`config.mk`:
```
export PLATFORM = ihp-sg13g2
export DESIGN_NAME = cpu_sequencer
export DESIGN_NICKNAME = d
export VERILOG_FILES = /design/src/rtl/cpu_pkg.sv /design/src/rtl/seq_wait_cnt.sv /design/src/rtl/cpu_sequencer.sv
export SDC_FILE = /design/constraint.sdc
export NUM_CORES = 1
export LEC_CHECK = 0
export BUFFER_PORTS_ARGS = -buffer_cell sg13g2_buf_2
export CORE_AREA = 24 24 87 90
export CTS_CLUSTER_SIZE = 5
export DETAILED_ROUTE_END_ITERATION = 8
export DIE_AREA = 0 0 111 114
export PLACE_DENSITY = 0.63
export SKIP_LAST_GASP = 1
export SYNTH_ARGS = -nofsm -noshare
export SYNTH_HDL_FRONTEND = slang
export SYNTH_SLANG_ARGS = --single-unit
```
`constraint.sdc`:
```
create_clock -name CLK -period 1.23 [get_ports CLK]
set_clock_uncertainty 0.1 [all_clocks]
set_input_delay 0.0615 -clock CLK [delete_from_list [all_inputs] [get_ports CLK]]
set_output_delay 0.0615 -clock CLK [all_outputs]
set_load 0.01 [all_outputs]
```
`src/rtl/cpu_pkg.sv`:
```
// Shared definitions for the CPU control sequencer: state encoding, opcode map
// and the default multiplier latency.
package cpu_pkg;

    localparam int MUL_LAT_DEFAULT = 2;

    typedef enum logic [2:0] {
        ST_IDLE    = 3'd0,
        ST_FETCH   = 3'd1,
        ST_EXEC1   = 3'd2,
        ST_MULWAIT = 3'd3,
        ST_EXEC2   = 3'd4,
        ST_MEM     = 3'd5,
        ST_HALT    = 3'd6
    } seq_state_t;

    // Opcode map, taken from instruction register bits [15:10]
    localparam logic [5:0] OP_JMP_FIRST  = 6'b000000;
    localparam logic [5:0] OP_JMP_LAST   = 6'b001011;
    localparam logic [5:0] OP_ALU_FIRST  = 6'b001100;
    localparam logic [5:0] OP_ALU_LAST   = 6'b011011;
    localparam logic [5:0] OP_MUL        = 6'b011100;
    localparam logic [5:0] OP_MLA        = 6'b011101;
    localparam logic [5:0] OP_MLS        = 6'b011110;
    localparam logic [5:0] OP_ALU_EXT    = 6'b011111;
    localparam logic [5:0] OP_ALU2_FIRST = 6'b100000;
    localparam logic [5:0] OP_ALU2_LAST  = 6'b100101;
    localparam logic [5:0] OP_PSH        = 6'b101000;
    localparam logic [5:0] OP_POP        = 6'b101001;
    localparam logic [5:0] OP_LDR        = 6'b110000;
    localparam logic [5:0] OP_STR        = 6'b110001;
    localparam logic [5:0] OP_NOP        = 6'b111110;
    localparam logic [5:0] OP_STP        = 6'b111111;

    function automatic logic op_in_range(input logic [5:0] op,
                                         input logic [5:0] lo,
                                         input logic [5:0] hi);
        return (op >= lo) && (op <= hi);
    endfunction

    function automatic logic is_jump_op(input logic [5:0] op);
        return op_in_range(op, OP_JMP_FIRST, OP_JMP_LAST);
    endfunction

    function automatic logic is_alu_op(input logic [5:0] op);
        return op_in_range(op, OP_ALU_FIRST, OP_ALU_LAST)
            || (op == OP_ALU_EXT)
            || op_in_range(op, OP_ALU2_FIRST, OP_ALU2_LAST);
    endfunction

    function automatic logic is_mul_op(input logic [5:0] op);
        return (op == OP_MUL) || (op == OP_MLA) || (op == OP_MLS);
    endfunction

endpackage

```
`src/rtl/seq_wait_cnt.sv`:
```
// 4-bit loadable down-counter used to time the multiplier wait; flags a count of one.
module seq_wait_cnt
    import cpu_pkg::*;
(
    input  logic       clk,
    input  logic       rst_n,
    input  logic       load,
    input  logic       dec,
    input  logic [3:0] load_val,
    output logic       one
);

    logic [3:0] cnt_d;
    logic [3:0] cnt_q;

    // Load has priority; decrement stops at zero so the counter never wraps
    always_comb begin
        cnt_d = cnt_q;
        if (load) begin
            cnt_d = load_val;
        end else if (dec && (cnt_q != 4'd0)) begin
            cnt_d = cnt_q - 4'd1;
        end
    end

    always_ff @(posedge clk) begin
        if (!rst_n) begin
            cnt_q <= 4'd0;
        end else begin
            cnt_q <= cnt_d;
        end
    end

    assign one = (cnt_q == 4'd1);

endmodule

```
`src/rtl/cpu_sequencer.sv`:
```
// CPU control sequencer: fetch/execute FSM with multi-cycle multiply and memory
// phases; control strobes decode from the state register, opcode and jump flag.
module cpu_sequencer
    import cpu_pkg::*;
#(
    parameter int MUL_LAT = MUL_LAT_DEFAULT
) (
    input  logic       CLK,
    input  logic       nRST,
    input  logic       run,
    input  logic [5:0] opcode,
    input  logic       jump,
    input  logic       mem_ack,
    output logic       ir_load,
    output logic       alu_en_n,
    output logic       exec2,
    output logic       reg_we,
    output logic       pc_inc,
    output logic       pc_load,
    output logic       stk_push,
    output logic       stk_pop,
    output logic       mem_req,
    output logic       mem_we,
    output logic       halted
);

    localparam logic [3:0] MUL_LAT_CNT = 4'(MUL_LAT);

    seq_state_t state_d;
    seq_state_t state_q;
    logic       cnt_load;
    logic       cnt_dec;
    logic       cnt_one;

    seq_wait_cnt u_wait_cnt (
        .clk      (CLK),
        .rst_n    (nRST),
        .load     (cnt_load),
        .dec      (cnt_dec),
        .load_val (MUL_LAT_CNT),
        .one      (cnt_one)
    );

    always_comb begin
        state_d  = state_q;
        cnt_load = 1'b0;
        cnt_dec  = 1'b0;
        ir_load  = 1'b0;
        alu_en_n = 1'b1;
        exec2    = 1'b0;
        reg_we   = 1'b0;
        pc_inc   = 1'b0;
        pc_load  = 1'b0;
        stk_push = 1'b0;
        stk_pop  = 1'b0;
        mem_req  = 1'b0;
        mem_we   = 1'b0;
        halted   = 1'b0;

        unique case (state_q)
            ST_IDLE: begin
                if (run) begin
                    state_d = ST_FETCH;
                end
            end

            ST_FETCH: begin
                ir_load = 1'b1;
                state_d = ST_EXEC1;
            end

            ST_EXEC1: begin
                // Loads and stores keep the ALU idle; everything else uses it
                alu_en_n = (opcode == OP_LDR) || (opcode == OP_STR);
                state_d  = ST_FETCH;
                if (is_jump_op(opcode)) begin
                    pc_load = jump;
                    pc_inc  = !jump;
                end else if (is_alu_op(opcode)) begin
                    reg_we = 1'b1;
                    pc_inc = 1'b1;
                end else if (is_mul_op(opcode)) begin
                    cnt_load = 1'b1;
                    state_d  = ST_MULWAIT;
                end else begin
                    case (opcode)
                        OP_PSH: begin
                            stk_push = 1'b1;
                            pc_inc   = 1'b1;
                        end
                        OP_POP: begin
                            stk_pop = 1'b1;
                            reg_we  = 1'b1;
                            pc_inc  = 1'b1;
                        end
                        OP_LDR, OP_STR: begin
                            state_d = ST_MEM;
                        end
                        OP_STP: begin
                            reg_we  = 1'b1;
                            state_d = ST_HALT;
                        end
                        OP_NOP: begin
                            pc_inc = 1'b1;
                        end
                        default: begin
                            pc_inc = 1'b1;
                        end
                    endcase
                end
            end

            ST_MULWAIT: begin
                alu_en_n = 1'b0;
                cnt_dec  = 1'b1;
                if (cnt_one) begin
                    state_d = ST_EXEC2;
                end
            end

            ST_EXEC2: begin
                exec2    = 1'b1;
                alu_en_n = 1'b0;
                reg_we   = 1'b1;
                pc_inc   = 1'b1;
                state_d  = ST_FETCH;
            end

            // An ack already present on the first MEM cycle completes immediately
            ST_MEM: begin
                mem_req = 1'b1;
                mem_we  = (opcode == OP_STR);
                if (mem_ack) begin
                    reg_we  = (opcode == OP_LDR);
                    pc_inc  = 1'b1;
                    state_d = ST_FETCH;
                end
            end

            ST_HALT: begin
                halted = 1'b1;
            end

            default: begin
                state_d = ST_IDLE;
            end
        endcase
    end

    always_ff @(posedge CLK) begin
        if (!nRST) begin
            state_q <= ST_IDLE;
        end else begin
            state_q <= state_d;
        end
    end

endmodule

```
Yosys cells after proc, flatten, opt, wreduce, memory -nomap -nowiden
Index checks and enable logic that the tools add are counted.
{"block": "op_classes", "addsub": 1, "magnitude_cmp": 5, "n_eq_ne": 19, "muxes": 45, "bitwise_logic": 2, "n_reduce_logical": 18}
{"operator": "1-bit 2-to-1 mux", "n": 32}
{"operator": "6-bit equality test (second input constant)", "n": 5}
{"operator": "6-bit by 5-bit equality test with 1-bit output (second input constant)", "n": 4}
{"operator": "3-bit one-hot mux with 7 select lines", "n": 1}
{"operator": "3-bit 2-to-1 mux", "n": 6}
{"operator": "3-bit equality test (second input constant)", "n": 3}
{"operator": "2-bit OR reduction", "n": 4}
{"operator": "3-bit by 2-bit equality test with 1-bit output (second input constant)", "n": 2}
{"operator": "6-bit by 4-bit greater-or-equal comparator with 1-bit output (second input constant)", "n": 1}
{"operator": "6-bit greater-or-equal comparator (second input constant)", "n": 1}
{"operator": "6-bit by 4-bit less-or-equal comparator with 1-bit output (second input constant)", "n": 1}
{"operator": "6-bit by 5-bit less-or-equal comparator with 1-bit output (second input constant)", "n": 1}
{"operator": "6-bit less-or-equal comparator (second input constant)", "n": 1}
{"operator": "2-bit inequality test (second input constant)", "n": 3}
{"operator": "1-bit one-hot mux with 3 select lines", "n": 2}
{"operator": "3-bit one-hot mux with 2 select lines", "n": 1}
{"operator": "1-bit logical OR", "n": 5}
{"operator": "4-bit by 1-bit equality test with 1-bit output (second input constant)", "n": 1}
{"operator": "2-bit 2-to-1 mux", "n": 2}
{"operator": "4-bit AND reduction", "n": 1}
{"operator": "4-bit nonzero test", "n": 1}
{"operator": "4-bit by 1-bit subtractor with 4-bit output (second input constant)", "n": 1}
{"operator": "3-bit by 1-bit equality test with 1-bit output (second input constant)", "n": 1}
{"operator": "1-bit logical AND", "n": 3}
{"operator": "6 further kinds", "n": 7}
{"block": "totals", "reg_bits": 7, "input_bits": 11, "out_inout_bits": 11, "elab_cells": 93}

Logic depth before layout (Yosys ltp)
Gate-level depths: netlist of the first run.
{"block": "logic_depth", "ltp_word": 8, "ltp_mapped": 6, "depth_no_buf": 4}

Cells and area by module
A second synthesis of the first run with hierarchy kept.
{"block": "hier_totals", "hier_cells": 104, "area_unflattened_um2": 1324.5}
{"module": "cpu_sequencer", "instances": 1, "cells_per_inst": 74, "area_each_um2": 883.6, "seq_area_each_um2": 147.0}
{"module": "seq_wait_cnt", "instances": 1, "cells_per_inst": 30, "area_each_um2": 440.9, "seq_area_each_um2": 196.0}

Worst setup path before layout of the first run
OpenSTA, ideal clock, no wires.
{"block": "synth_path", "path_kind": "reg-to-reg", "start": "register state_q[1]", "end": "register state_q[0]", "setup_time_ns": 0.132, "t_arrival_ns": 0.759, "t_required_ns": 0.998, "slack_ns": 0.240, "stages_incl_launch_ff": 6, "path_buffers": 1, "period_less_slack_ns": 0.990, "path_cell_list": "dfrbpq_1 > buf_16 > nor2b_1 > a221oi_1 > nor2b_2 > a221oi_1"}
{"block": "synth_between", "elab_chain_cells": 3, "word_cells_on_any_way": 13, "classes_between": "eq/ne: 9; mux: 1; bitwise: 1; reduce/logical: 2"}
{"element": "start, declared", "line_no": "cpu_sequencer.sv:30", "rtl": "seq_state_t state_q;"}
{"element": "start signal, assigned", "line_no": "cpu_sequencer.sv:154", "rtl": "state_q <= state_d;"}
{"element": "3-bit by 2-bit equality test with 1-bit output (tied with other cells)", "line_no": "cpu_sequencer.sv:60", "rtl": "unique case (state_q)"}
{"element": "2-bit inequality test (no line) or 1-bit inverter (tied branches)"}
{"element": "4-bit AND reduction (no line)"}
Parallel ways exist; a longest one is shown, timed or not.
A chain may end at the register's enable or synchronous reset.

Worst setup path after layout of the first run
{"block": "layout_path", "start": "register state_q[2]", "end": "output port mem_we"}
{"block": "layout_between", "elab_chain_cells": 2}
{"element": "3-bit equality test", "line_no": "cpu_sequencer.sv:60"}
{"element": "1-bit 2-to-1 mux", "line_no": "cpu_sequencer.sv:60"}
{"element": "end, declared", "line_no": "cpu_sequencer.sv:23", "rtl": "output logic mem_we,"}
No other way between the ends.

==> impl_metrics.csv, run 1 <==
group,metric,value,unit
sta,tns,0,ps
clock_network,cts.clk_slew.worst_paths,50,ps
placement,detailed_place_hpwl,2.410,mm
critical_path,worstSetupPathType,"flip-flop to output port",
sta,fin_ws,77.18,ps
clock_network,cts.sinks,7,
synthesis,synth-main-ff-cell,"dfrbpq_1",
placement,place_area,1550,um2
floorplanning,core_area,3803,um2
placement,gp_congestion,0.4825,
layout,fill_cells,253,
synthesis,avgSynthCellArea,13.13,um2
synthesis,synthCells,106,
floorplanning,floorplan.initialDensity,0.3659,
route,dr.pass1.iters,4,
clock_network,root_buffer,"buf_2",
clock_network,h-tree-depth,1,
placement,port_buffers,21,
synthesis,ys_seq_elements,7,
route,ant_nets,0,
critical_path,cp-end-kind,"output port",
layout,syn_to_final_growth,18.12,%
floorplanning,rows,16,
clock_network,insertion_delay,150,ps
hold_path,hp-class,"primary input to flip-flop",
floorplanning,taps,0,
route,vias,801,
floorplanning,die-area,12650,um2
critical_path,worstSetupStartpointType,"flip-flop",
clock_network,cts_buffer_depth,2,
power_and_ir_drop,leakage,139.9,nW
run_status,status,"completed",
job,maxCapViolations,0,
sta,hold_violations,0,
critical_path,cp.required,1070,ps
sta,rsz0062_at_grt,"false",
sta,setup_viol,0,
placement,pre_cts_ws,102.6,ps
route,maxUsedRoutingLayer,"Metal4",
route,avgViaCountPerCell,5.641,
route,wl_metal4,5,um
global_route,overflow,0,
synthesis,synthTopCellsByArea,"dfrbpq_1, a21oi_1, nor2_1",
floorplanning,ios,22,
route,wl_per_cell,20.41,um
sta,fin_crit_sh,0.9373,
global_route,first_global_vias,813,
floorplanning,die_w,111,um
global_route,grt_max_degree,9,
placement,place_inst,135,
route,routedLengthmetal2,1.630,mm
synthesis,synth_top_area_frac,0.2464,
power_and_ir_drop,power_density,592.3,nW/um2
layout,regArea,348.4,um2
global_route,grt_antenna_before_repair,0,
sta,hold_ws,123.3,ps
global_route,grt_pass1_wl,4.485,mm
power_and_ir_drop,ir_drop,0.006905,V
sta,drv_fanout,0,
route,route.detailed.drc,0,
clock_network,tritoncts,"done",
route,finalWirelength,2.898,mm
layout,multi_input_area,885.4,um2
layout,instances_no_fill,142,
layout,diodes,0,
sta,maxSlewViolCount,0,
route,dr_wl_metal3,1.261,mm
synthesis,yosys.area.top_type,"dfrbpq_1",
sta,slew_headroom,0.9021,
clock_network,cts_inserted_buffers,3,
layout,final_area,1644,um2
layout,fin_nets,154,
critical_path,crit_arrival,990,ps
global_route,grt_usage,0.03196,
sta,worstMarginPinSlew,245.4,ps
floorplanning,die_h,114,um
synthesis,yosys_warnings,1,
synthesis,yosysUniqueCellTypes,31,
route,drt_iter0_drc,31,
synthesis,syn_area,1392,um2
sta,fmax,0.8674,GHz
sta,finalCriticalPeriod,1153,ps
critical_path,worstPathMaxFanout,7,
synthesis,ys_seq_area_frac,0.2464,
layout,drive_gt1_frac,0.2606,
## synth_stat cells (2+ instances only)
cell type and number:
nor4_1 5, a221oi_1 2, nor3_2 2, nor3_1 5, nor2b_1 6, o21ai_1 6
and3_1 2, buf_4 2, nor2_1 11, dfrbpq_1 7, nand3b_1 2, buf_8 2
buf_2 3, nand3_1 4, or4_1 3, and2_1 5, inv_1 4, nand2b_1 7
a21oi_1 9, a21o_1 2, nand2_1 4, nand4_1 4
## logic make-up (layout without fill, tap and decap cells)
logic type | after synthesis | in the layout | synth area share
simple gates | 64 | 64 | 0.4576
compound gates | 20 | 20 | 0.1447
buf+inv | 12 | 42 | 0.1226
flops | 7 | 7 | 0.2464
other cells | 1 | 7 | 0.005215
xor+xnor | 1 | 1 | 0.01043
mux | 1 | 1 | 0.01304
## final timing paths
path / startpoint / endpoint / slack, ps / cells after the start
min: run / state_q[0]$_SDFFE_PN0P_ / 120 / 4
max reg2reg: state_q[1]$_SDFFE_PN0P_ / u_wait_cnt.cnt_q[2]$_SDFFE_PP0P_ / 180 / 5
min reg2reg: u_wait_cnt.cnt_q[3]$_SDFFE_PP0P_ / u_wait_cnt.cnt_q[3]$_SDFFE_PP0P_ / 210 / 2
max: state_q[2]$_SDFFE_PN0P_ / mem_we / 80 / 6
## final cells by class
type / instances / share of cell area
multi-input cells: 86 / 0.5386
flip-flops and latches: 7 / 0.2119
repair buffers: 34 / 0.1854
tie cells: 7 / 0.03091
clock buffers: 3 / 0.01656
inverters: 4 / 0.01325
clock inverters: 1 / 0.003311
## power breakdown
part,switching (mW),internal [mW]
registers,0.0437,0.369
clock network,0.0548,0.0506
logic,0.236,0.219
total,0.335,0.639
## per-stage QoR
stage / total power [mW] / util
6_report: 0.9737 / 0.4323
5_1_grt: 1.049 / 0.4323
4_1_cts: 0.9605 / 0.4251
3_5_place_dp: 0.8387 / 0.4074
3_3_place_gp: 0.8352 / 0.4074
2_1_floorplan: 0.7924 / -
## flip-flops by register name, summed over array words and instances, names as in the netlist
| register | count |
|---|---|
| state_q | 3 |
| u_wait_cnt.cnt_q | 4 |
## layout by cell type, fill, tap and decap left out, drive strengths merged
cell type    count
o21ai            6
nand2            4
nand3            4
buf             36
inv              5
a22oi            1
nand2b           8
nor2b            7
dlygate4sd3      1
a221oi           2
a21o             2
xnor2            1
a21oi            9
nor3             7
dfrbpq           7
mux2             1
nor2            11
nand4            4
or2              1
nor4             6
and2             5
or4              3
and3             2
nand3b           2
tiehi            7
## per-layer routing
metal	vias up	global-route usage
Metal2	354	0.08022
Metal3	2	0.05144
Metal5	-	0
Metal1	445	-
Metal4	0	0
## critical path: stages, from the launching register on
cell,delay [ps]
dfrbpq_2,220
buf_2,110
buf_4,120
nand2b_1,110
nor2_2,80
and3_1,120
buf_2,80
## repair_timing
item	CTS	global route
hold endpoints to repair	2	0
hold buffers	1	0
setup endpoints to repair	4	6
gates resized for setup	2	7
setup buffers	2	0
Note: power is estimated with default switching activity, not from simulation.
==> run 2, diff against run 1 <==
ABC_AREA = 1   (was not set)
PLACE_DENSITY = 0.57   (was 0.63)
SLEW_MARGIN = 5   (was not set)
==> run 2 against run 1 <==
Compared with the run above:
- register-to-register slack barely moved
- critical endpoint is now pc_inc
- critical path type unchanged
- worst setup slack improved by 12 ps
- flip-flop and latch count did not move
- first-iteration DRC count rose by 45%
- global-route usage fell by 0.21 points
==> impl_metrics.csv, run 2 <==
group,metric,value,unit
global_route,grt_antenna_before_repair,0,
floorplanning,die-area,12650,um2
power_and_ir_drop,pwr-share-clk,0.126,
sta,hold_violations,0,
route,route.detailed.drc,0,
critical_path,slowest_stage,"dfrbpq_1",
clock_network,insertion_delay,150,ps
critical_path,r2r_cells,5,
critical_path,cp_slowest_stage_delay,250,ps
placement,gp_congestion,0.4720,
floorplanning,die_h,114,um
clock_network,h-tree-depth,1,
layout,largest_register_ffs,4,
sta,setup_viol,0,
floorplanning,floorplan.initialDensity,0.3115,
critical_path,critPathBufInv,2,
layout,layout_common_cells,"buf_2, nand2_1, nor2_1",
synthesis,yosysUniqueCellTypes,21,
route,ant_nets,0,
placement,place_inst,134,
sta,hold_ws,100.5,ps
sta,tns,0,ps
job,maxCapViolations,0,
critical_path,cp_cell_sequence,"nor3_2 -> buf_2 -> nand2_1 -> o21ai_1 -> buf_2",
sta,maxSlewViolCount,0,
synthesis,syn_area,1185,um2
critical_path,worstSetupPathType,"flip-flop to output port",
sta,rsz0062_at_grt,"false",
synthesis,ys_seq_area_frac,0.2894,
floorplanning,rows,16,
sta,finalCriticalPeriod,1141,ps
route,avgViaCountPerCell,5.092,
synthesis,synthTopCellsByArea,"dfrbpq_1, nand2_1, nor2_1",
power_and_ir_drop,power_density,552.2,nW/um2
critical_path,cp.required,1070,ps
synthesis,synthCells,107,
critical_path,worstPathMaxFanout,8,
synthesis,yosysMostFrequentCell,"nand2_1",
floorplanning,taps,0,
power_and_ir_drop,ir_drop,0.002132,V
synthesis,synth_top_area_frac,0.2894,
layout,syn_to_final_growth,26.03,%
sta,slew_headroom,0.9240,
global_route,overflow,0,
synthesis,yosys_warnings,1,
layout,instances_no_fill,141,
power_and_ir_drop,p_int,0.5405,mW
synthesis,synth_common_cells,"nand2_1, nor2_1, inv_1",
synthesis,synth-main-ff-cell,"dfrbpq_1",
route,vias,718,
placement,port_buffers,21,
hold_path,hp-class,"primary input to flip-flop",
route,drt_iter0_drc,45,
clock_network,cts_inserted_buffers,3,
route,wl_metal4,24,um
floorplanning,ios,22,
critical_path,crit_arrival,980,ps
layout,layout_commonest_cell,"buf_2",
placement,pre_cts_ws,177.7,ps
route,finalWirelength,2.592,mm
critical_path,path_common_cell,"buf_2",
power_and_ir_drop,p_sw_frac,0.3443,
placement,place_area,1419,um2
power_and_ir_drop,p_switching,0.2839,mW
critical_path,cp-end-kind,"output port",
critical_path,worstSetupStartpointType,"flip-flop",
clock_network,tritoncts,"done",
layout,top_regs,"u_wait_cnt.cnt_q (4), state_q (3)",
layout,fin_nets,153,
route,dr.pass1.iters,4,
sta,fin_ws,89.17,ps
clock_network,cts_buffer_depth,2,
critical_path,cpLargestDelayFamily,"flip-flops",
sta,worstMarginPinSlew,190.7,ps
synthesis,ys_seq_elements,7,
sta,fin_crit_sh,0.9275,
sta,fmax,0.8766,GHz
clock_network,cts.sinks,7,
global_route,grt_max_degree,9,
synthesis,avgSynthCellArea,11.07,um2
global_route,grt_pass1_wl,4.125,mm
layout,diodes,0,
clock_network,cts.clk_slew.worst_paths,50,ps
route,dr_wl_metal3,987,um
floorplanning,die_w,111,um
critical_path,cp.depth,5,
power_and_ir_drop,combPwrFrac,0.389,
synthesis,yosys.area.top_type,"dfrbpq_1",
clock_network,root_buffer,"buf_2",
route,routedLengthmetal2,1.580,mm
route,maxUsedRoutingLayer,"Metal4",
placement,detailed_place_hpwl,2.303,mm
floorplanning,core_area,3803,um2
power_and_ir_drop,leakage,145.3,nW
layout,regMostFlops,"u_wait_cnt.cnt_q",
layout,final_area,1493,um2
sta,drv_fanout,0,
run_status,status,"completed",
global_route,grt_usage,0.02991,
layout,drive_gt1_frac,0.2979,
hold_path,min_path_cells,5,
route,wl_per_cell,18.38,um
power_and_ir_drop,pwr-share-seq,0.485,
global_route,first_global_vias,713,
-- run 2: changes by cell type after synthesis, moves of 5 or more --
cell      change
nand2_1      +15
nor4_1        -5
inv_1         +9
and2_1        -5
nor2_2        +5
nand2b_1      -5
-- run 2: path summary, 6_finish.rpt --
path / start / end / slack [ps]
max: state_q[2]$_SDFFE_PN0P_ / pc_inc / 90
min: run / state_q[0]$_SDFFE_PN0P_ / 100
max reg2reg: state_q[2]$_SDFFE_PN0P_ / u_wait_cnt.cnt_q[0]$_SDFFE_PP0P_ / 180
min reg2reg: u_wait_cnt.cnt_q[2]$_SDFFE_PP0P_ / u_wait_cnt.cnt_q[2]$_SDFFE_PP0P_ / 250
-- run 2: power groups by stage --
stage          logic, mW  clock network (mW)  registers (mW)
3_5_place_dp       0.313                   0           0.399
4_1_cts            0.316               0.108           0.395
6_report           0.321               0.104           0.400
3_3_place_gp       0.313                   0           0.397
5_1_grt            0.363               0.121           0.404
2_1_floorplan      0.201                   0           0.391
-- run 2: cell type report --
| class | count | area [um2] |
|---|---|---|
| Fill cell | 276 | 2310 |
| Multi-Input combinational cell | 82 | 738.5 |
| Sequential cell | 7 | 344.7 |
| Timing Repair Buffer | 24 | 223.2 |
| Inverter | 17 | 103.4 |
| Tie cell | 7 | 50.80 |
| Clock buffer | 3 | 27.22 |
| Clock inverter | 1 | 5.443 |
-- run 2: worst reg2reg max path, stage by stage, from the launching register on --
cell	delay, ps
dfrbpq_1	250
nor3_2	170
buf_2	130
inv_2	40
o21ai_1	170
nor2_1	80
-- run 2: through the flow --
stage	power [mW]	utilization
after floorplan	0.5924	-
after global placement	0.7101	0.3731
after detailed placement	0.7122	0.3731
after CTS	0.8191	0.3860
after global routing	0.8873	0.3927
final	0.8246	0.3927
-- run 2: timing repair --
action                                 CTS  global route
endpoints found under the hold margin    1             0
setup endpoints to repair                0             4
setup buffers                            0             2
gates resized for setup                  0             2
hold buffers                             1             0
-- run 2: layer usage --
metal / vias to the layer above / global-route usage
Metal1: 410 / -
Metal2: 304 / 0.08330
Metal3: 4 / 0.04206
Metal4: 0 / 0
Metal5: - / 0
-- run 2: cells by family after synthesis --
logic type | after synthesis | share of synthesized area
AOI/OAI and AO/OA | 16 | 0.1286
buffers and inverters | 17 | 0.08729
xor gates and xnor gates | 1 | 0.01225
and+or+nand+nor | 65 | 0.4763
DFF | 7 | 0.2894
other | 1 | 0.006126
==> run 3, diff against run 2 <==
clock period = 1.5 ns   (was 1.23 ns; I/O delays follow)
==> run 3 against run 2 <==
Compared with the run above:
- final area shrank 1.7%
- final cell count fell by 1.4%
- first-iteration DRC count decreased by 53%
- routed wire length is 0.69% lower
- total power shrank 20%
- register-to-register slack gained 270 ps
- count of clock-buffer cells in the layout stayed put
- sequential power down 19%
==> impl_metrics.csv, run 3 (same netlist as run 2, synthesis figures left out) <==
group,metric,value,unit
run_status,status,"completed",
sta,fmax,0.8493,GHz
sta,slew_headroom,0.9072,
critical_path,cp_cell_sequence,"inv_4 -> nor3_2 -> nand4_1 -> nor2_1 -> buf_2",
hold_path,hp-class,"primary input to flip-flop",
route,avgViaCountPerCell,5.115,
route,ant_nets,0,
layout,largest_register_ffs,4,
sta,finalCriticalPeriod,1177,ps
layout,top_regs,"u_wait_cnt.cnt_q (4), state_q (3)",
sta,hold_violations,0,
layout,fin_nets,151,
layout,fill_cells,286,
floorplanning,floorplan.initialDensity,0.3115,
layout,syn_to_final_growth,23.89,%
global_route,overflow,0,
sta,fin_crit_sh,0.7850,
clock_network,cts_inserted_buffers,3,
global_route,first_global_vias,696,
placement,detailed_place_hpwl,2.274,mm
route,finalWirelength,2.574,mm
clock_network,post_cts.repair.setup_buffers,0,
layout,instances_no_fill,139,
clock_network,root_buffer,"buf_2",
placement,place_inst,134,
layout,final_area,1468,um2
route,vias,711,
critical_path,worstPathMaxFanout,6,
critical_path,worstSetupPathType,"flip-flop to output port",
route,dr.pass1.iters,4,
sta,maxSlewViolCount,0,
floorplanning,taps,0,
floorplanning,core_area,3803,um2
sta,worstMarginPinSlew,232.6,ps
global_route,grt_usage,0.02859,
floorplanning,die-area,12650,um2
clock_network,cts_buffer_depth,2,
layout,layout_commonest_cell,"buf_2",
sta,rsz0062_at_grt,"false",
clock_network,insertion_delay,150,ps
layout,regArea,342.9,um2
global_route,grt_pass1_wl,3.974,mm
power_and_ir_drop,ir_drop,0.001641,V
critical_path,cpLargestDelayFamily,"simple AND/OR/NAND/NOR gates",
power_and_ir_drop,leakage,144.8,nW
layout,layout_common_cells,"buf_2, nand2_1, nor2_1",
placement,place_area,1419,um2
critical_path,cp.required,1320,ps
sta,setup_viol,0,
layout,final_core_util,0.3860,
clock_network,hold_buffers,1,
route,wl_per_cell,18.52,um
layout,multi_input_area,731.2,um2
clock_network,tritoncts,"done",
critical_path,ff2ff_setup_slack,450,ps
placement,port_buffers,21,
critical_path,crit_arrival,1000,ps
floorplanning,die_h,114,um
critical_path,slowest_stage,"dfrbpq_1",
sta,drv_fanout,0,
clock_network,h-tree-depth,1,
floorplanning,ios,22,
layout,drive_gt1_frac,0.2806,
critical_path,critPathBufInv,2,
power_and_ir_drop,finalPower,0.6617,mW
layout,diodes,0,
job,maxCapViolations,0,
critical_path,cp-end-kind,"output port",
global_route,grt_max_degree,9,
floorplanning,die_w,111,um
clock_network,post_cts_resized,0,
sta,tns,0,ps
floorplanning,rows,16,
clock_network,cts.clk_slew.worst_paths,50,ps
power_and_ir_drop,power_density,450.8,nW/um2
placement,gp_congestion,0.4720,
critical_path,cp_slowest_stage_delay,250,ps
route,drt_iter0_drc,21,
global_route,grt_antenna_before_repair,0,
layout,regMostFlops,"u_wait_cnt.cnt_q",
clock_network,cts.sinks,7,
critical_path,worstSetupStartpointType,"flip-flop",
route,route.detailed.drc,0,
[run 3: area by class of cell]
cell class | count | area share
timing repair buffer | 22 | 0.1409
clock inverter | 1 | 0.003708
tie | 7 | 0.03461
multi-input combinational | 82 | 0.4981
inverter | 17 | 0.07046
clock buffer | 3 | 0.01854
sequential | 7 | 0.2336
[run 3: per-layer routing]
layer	global-route usage	part of all wire	routed length, um	up-vias
Metal4	0	0.0012	3	0
Metal2	0.07983	0.63	1612	302
Metal1	-	-	-	405
Metal3	0.04007	0.37	958	4
Metal5	0	0	0	-
[run 3: final timing paths]
path,start,end,depth (start not counted)
worst max-delay path,state_q[1]$_SDFFE_PN0P_,stk_push,5
worst min-delay path,run,state_q[0]$_SDFFE_PN0P_,5
worst max register to register,state_q[1]$_SDFFE_PN0P_,u_wait_cnt.cnt_q[0]$_SDFFE_PP0P_,5
worst min register to register,u_wait_cnt.cnt_q[2]$_SDFFE_PP0P_,u_wait_cnt.cnt_q[2]$_SDFFE_PP0P_,2
[run 3: metrics by stage]
stage,hold WS [ps],setup slack (ps)
2_1_floorplan,68.11,607.4
3_3_place_gp,157.0,450.5
3_5_place_dp,152.8,448.9
4_1_cts,111.9,308.9
5_1_grt,121.3,198.9
6_report,114.7,322.5
[run 3: worst reg2reg max path: stages (launching register included)]
cell and delay [ps]:
dfrbpq_1 250, inv_4 60, nor3_2 190, inv_2 90, o21ai_1 180, nor2_1 70
[run 3: power breakdown]
group	internal [mW]	switching, mW	total, mW
registers	0.291	0.0327	0.324
logic	0.102	0.152	0.254
clock network	0.0415	0.0424	0.0840
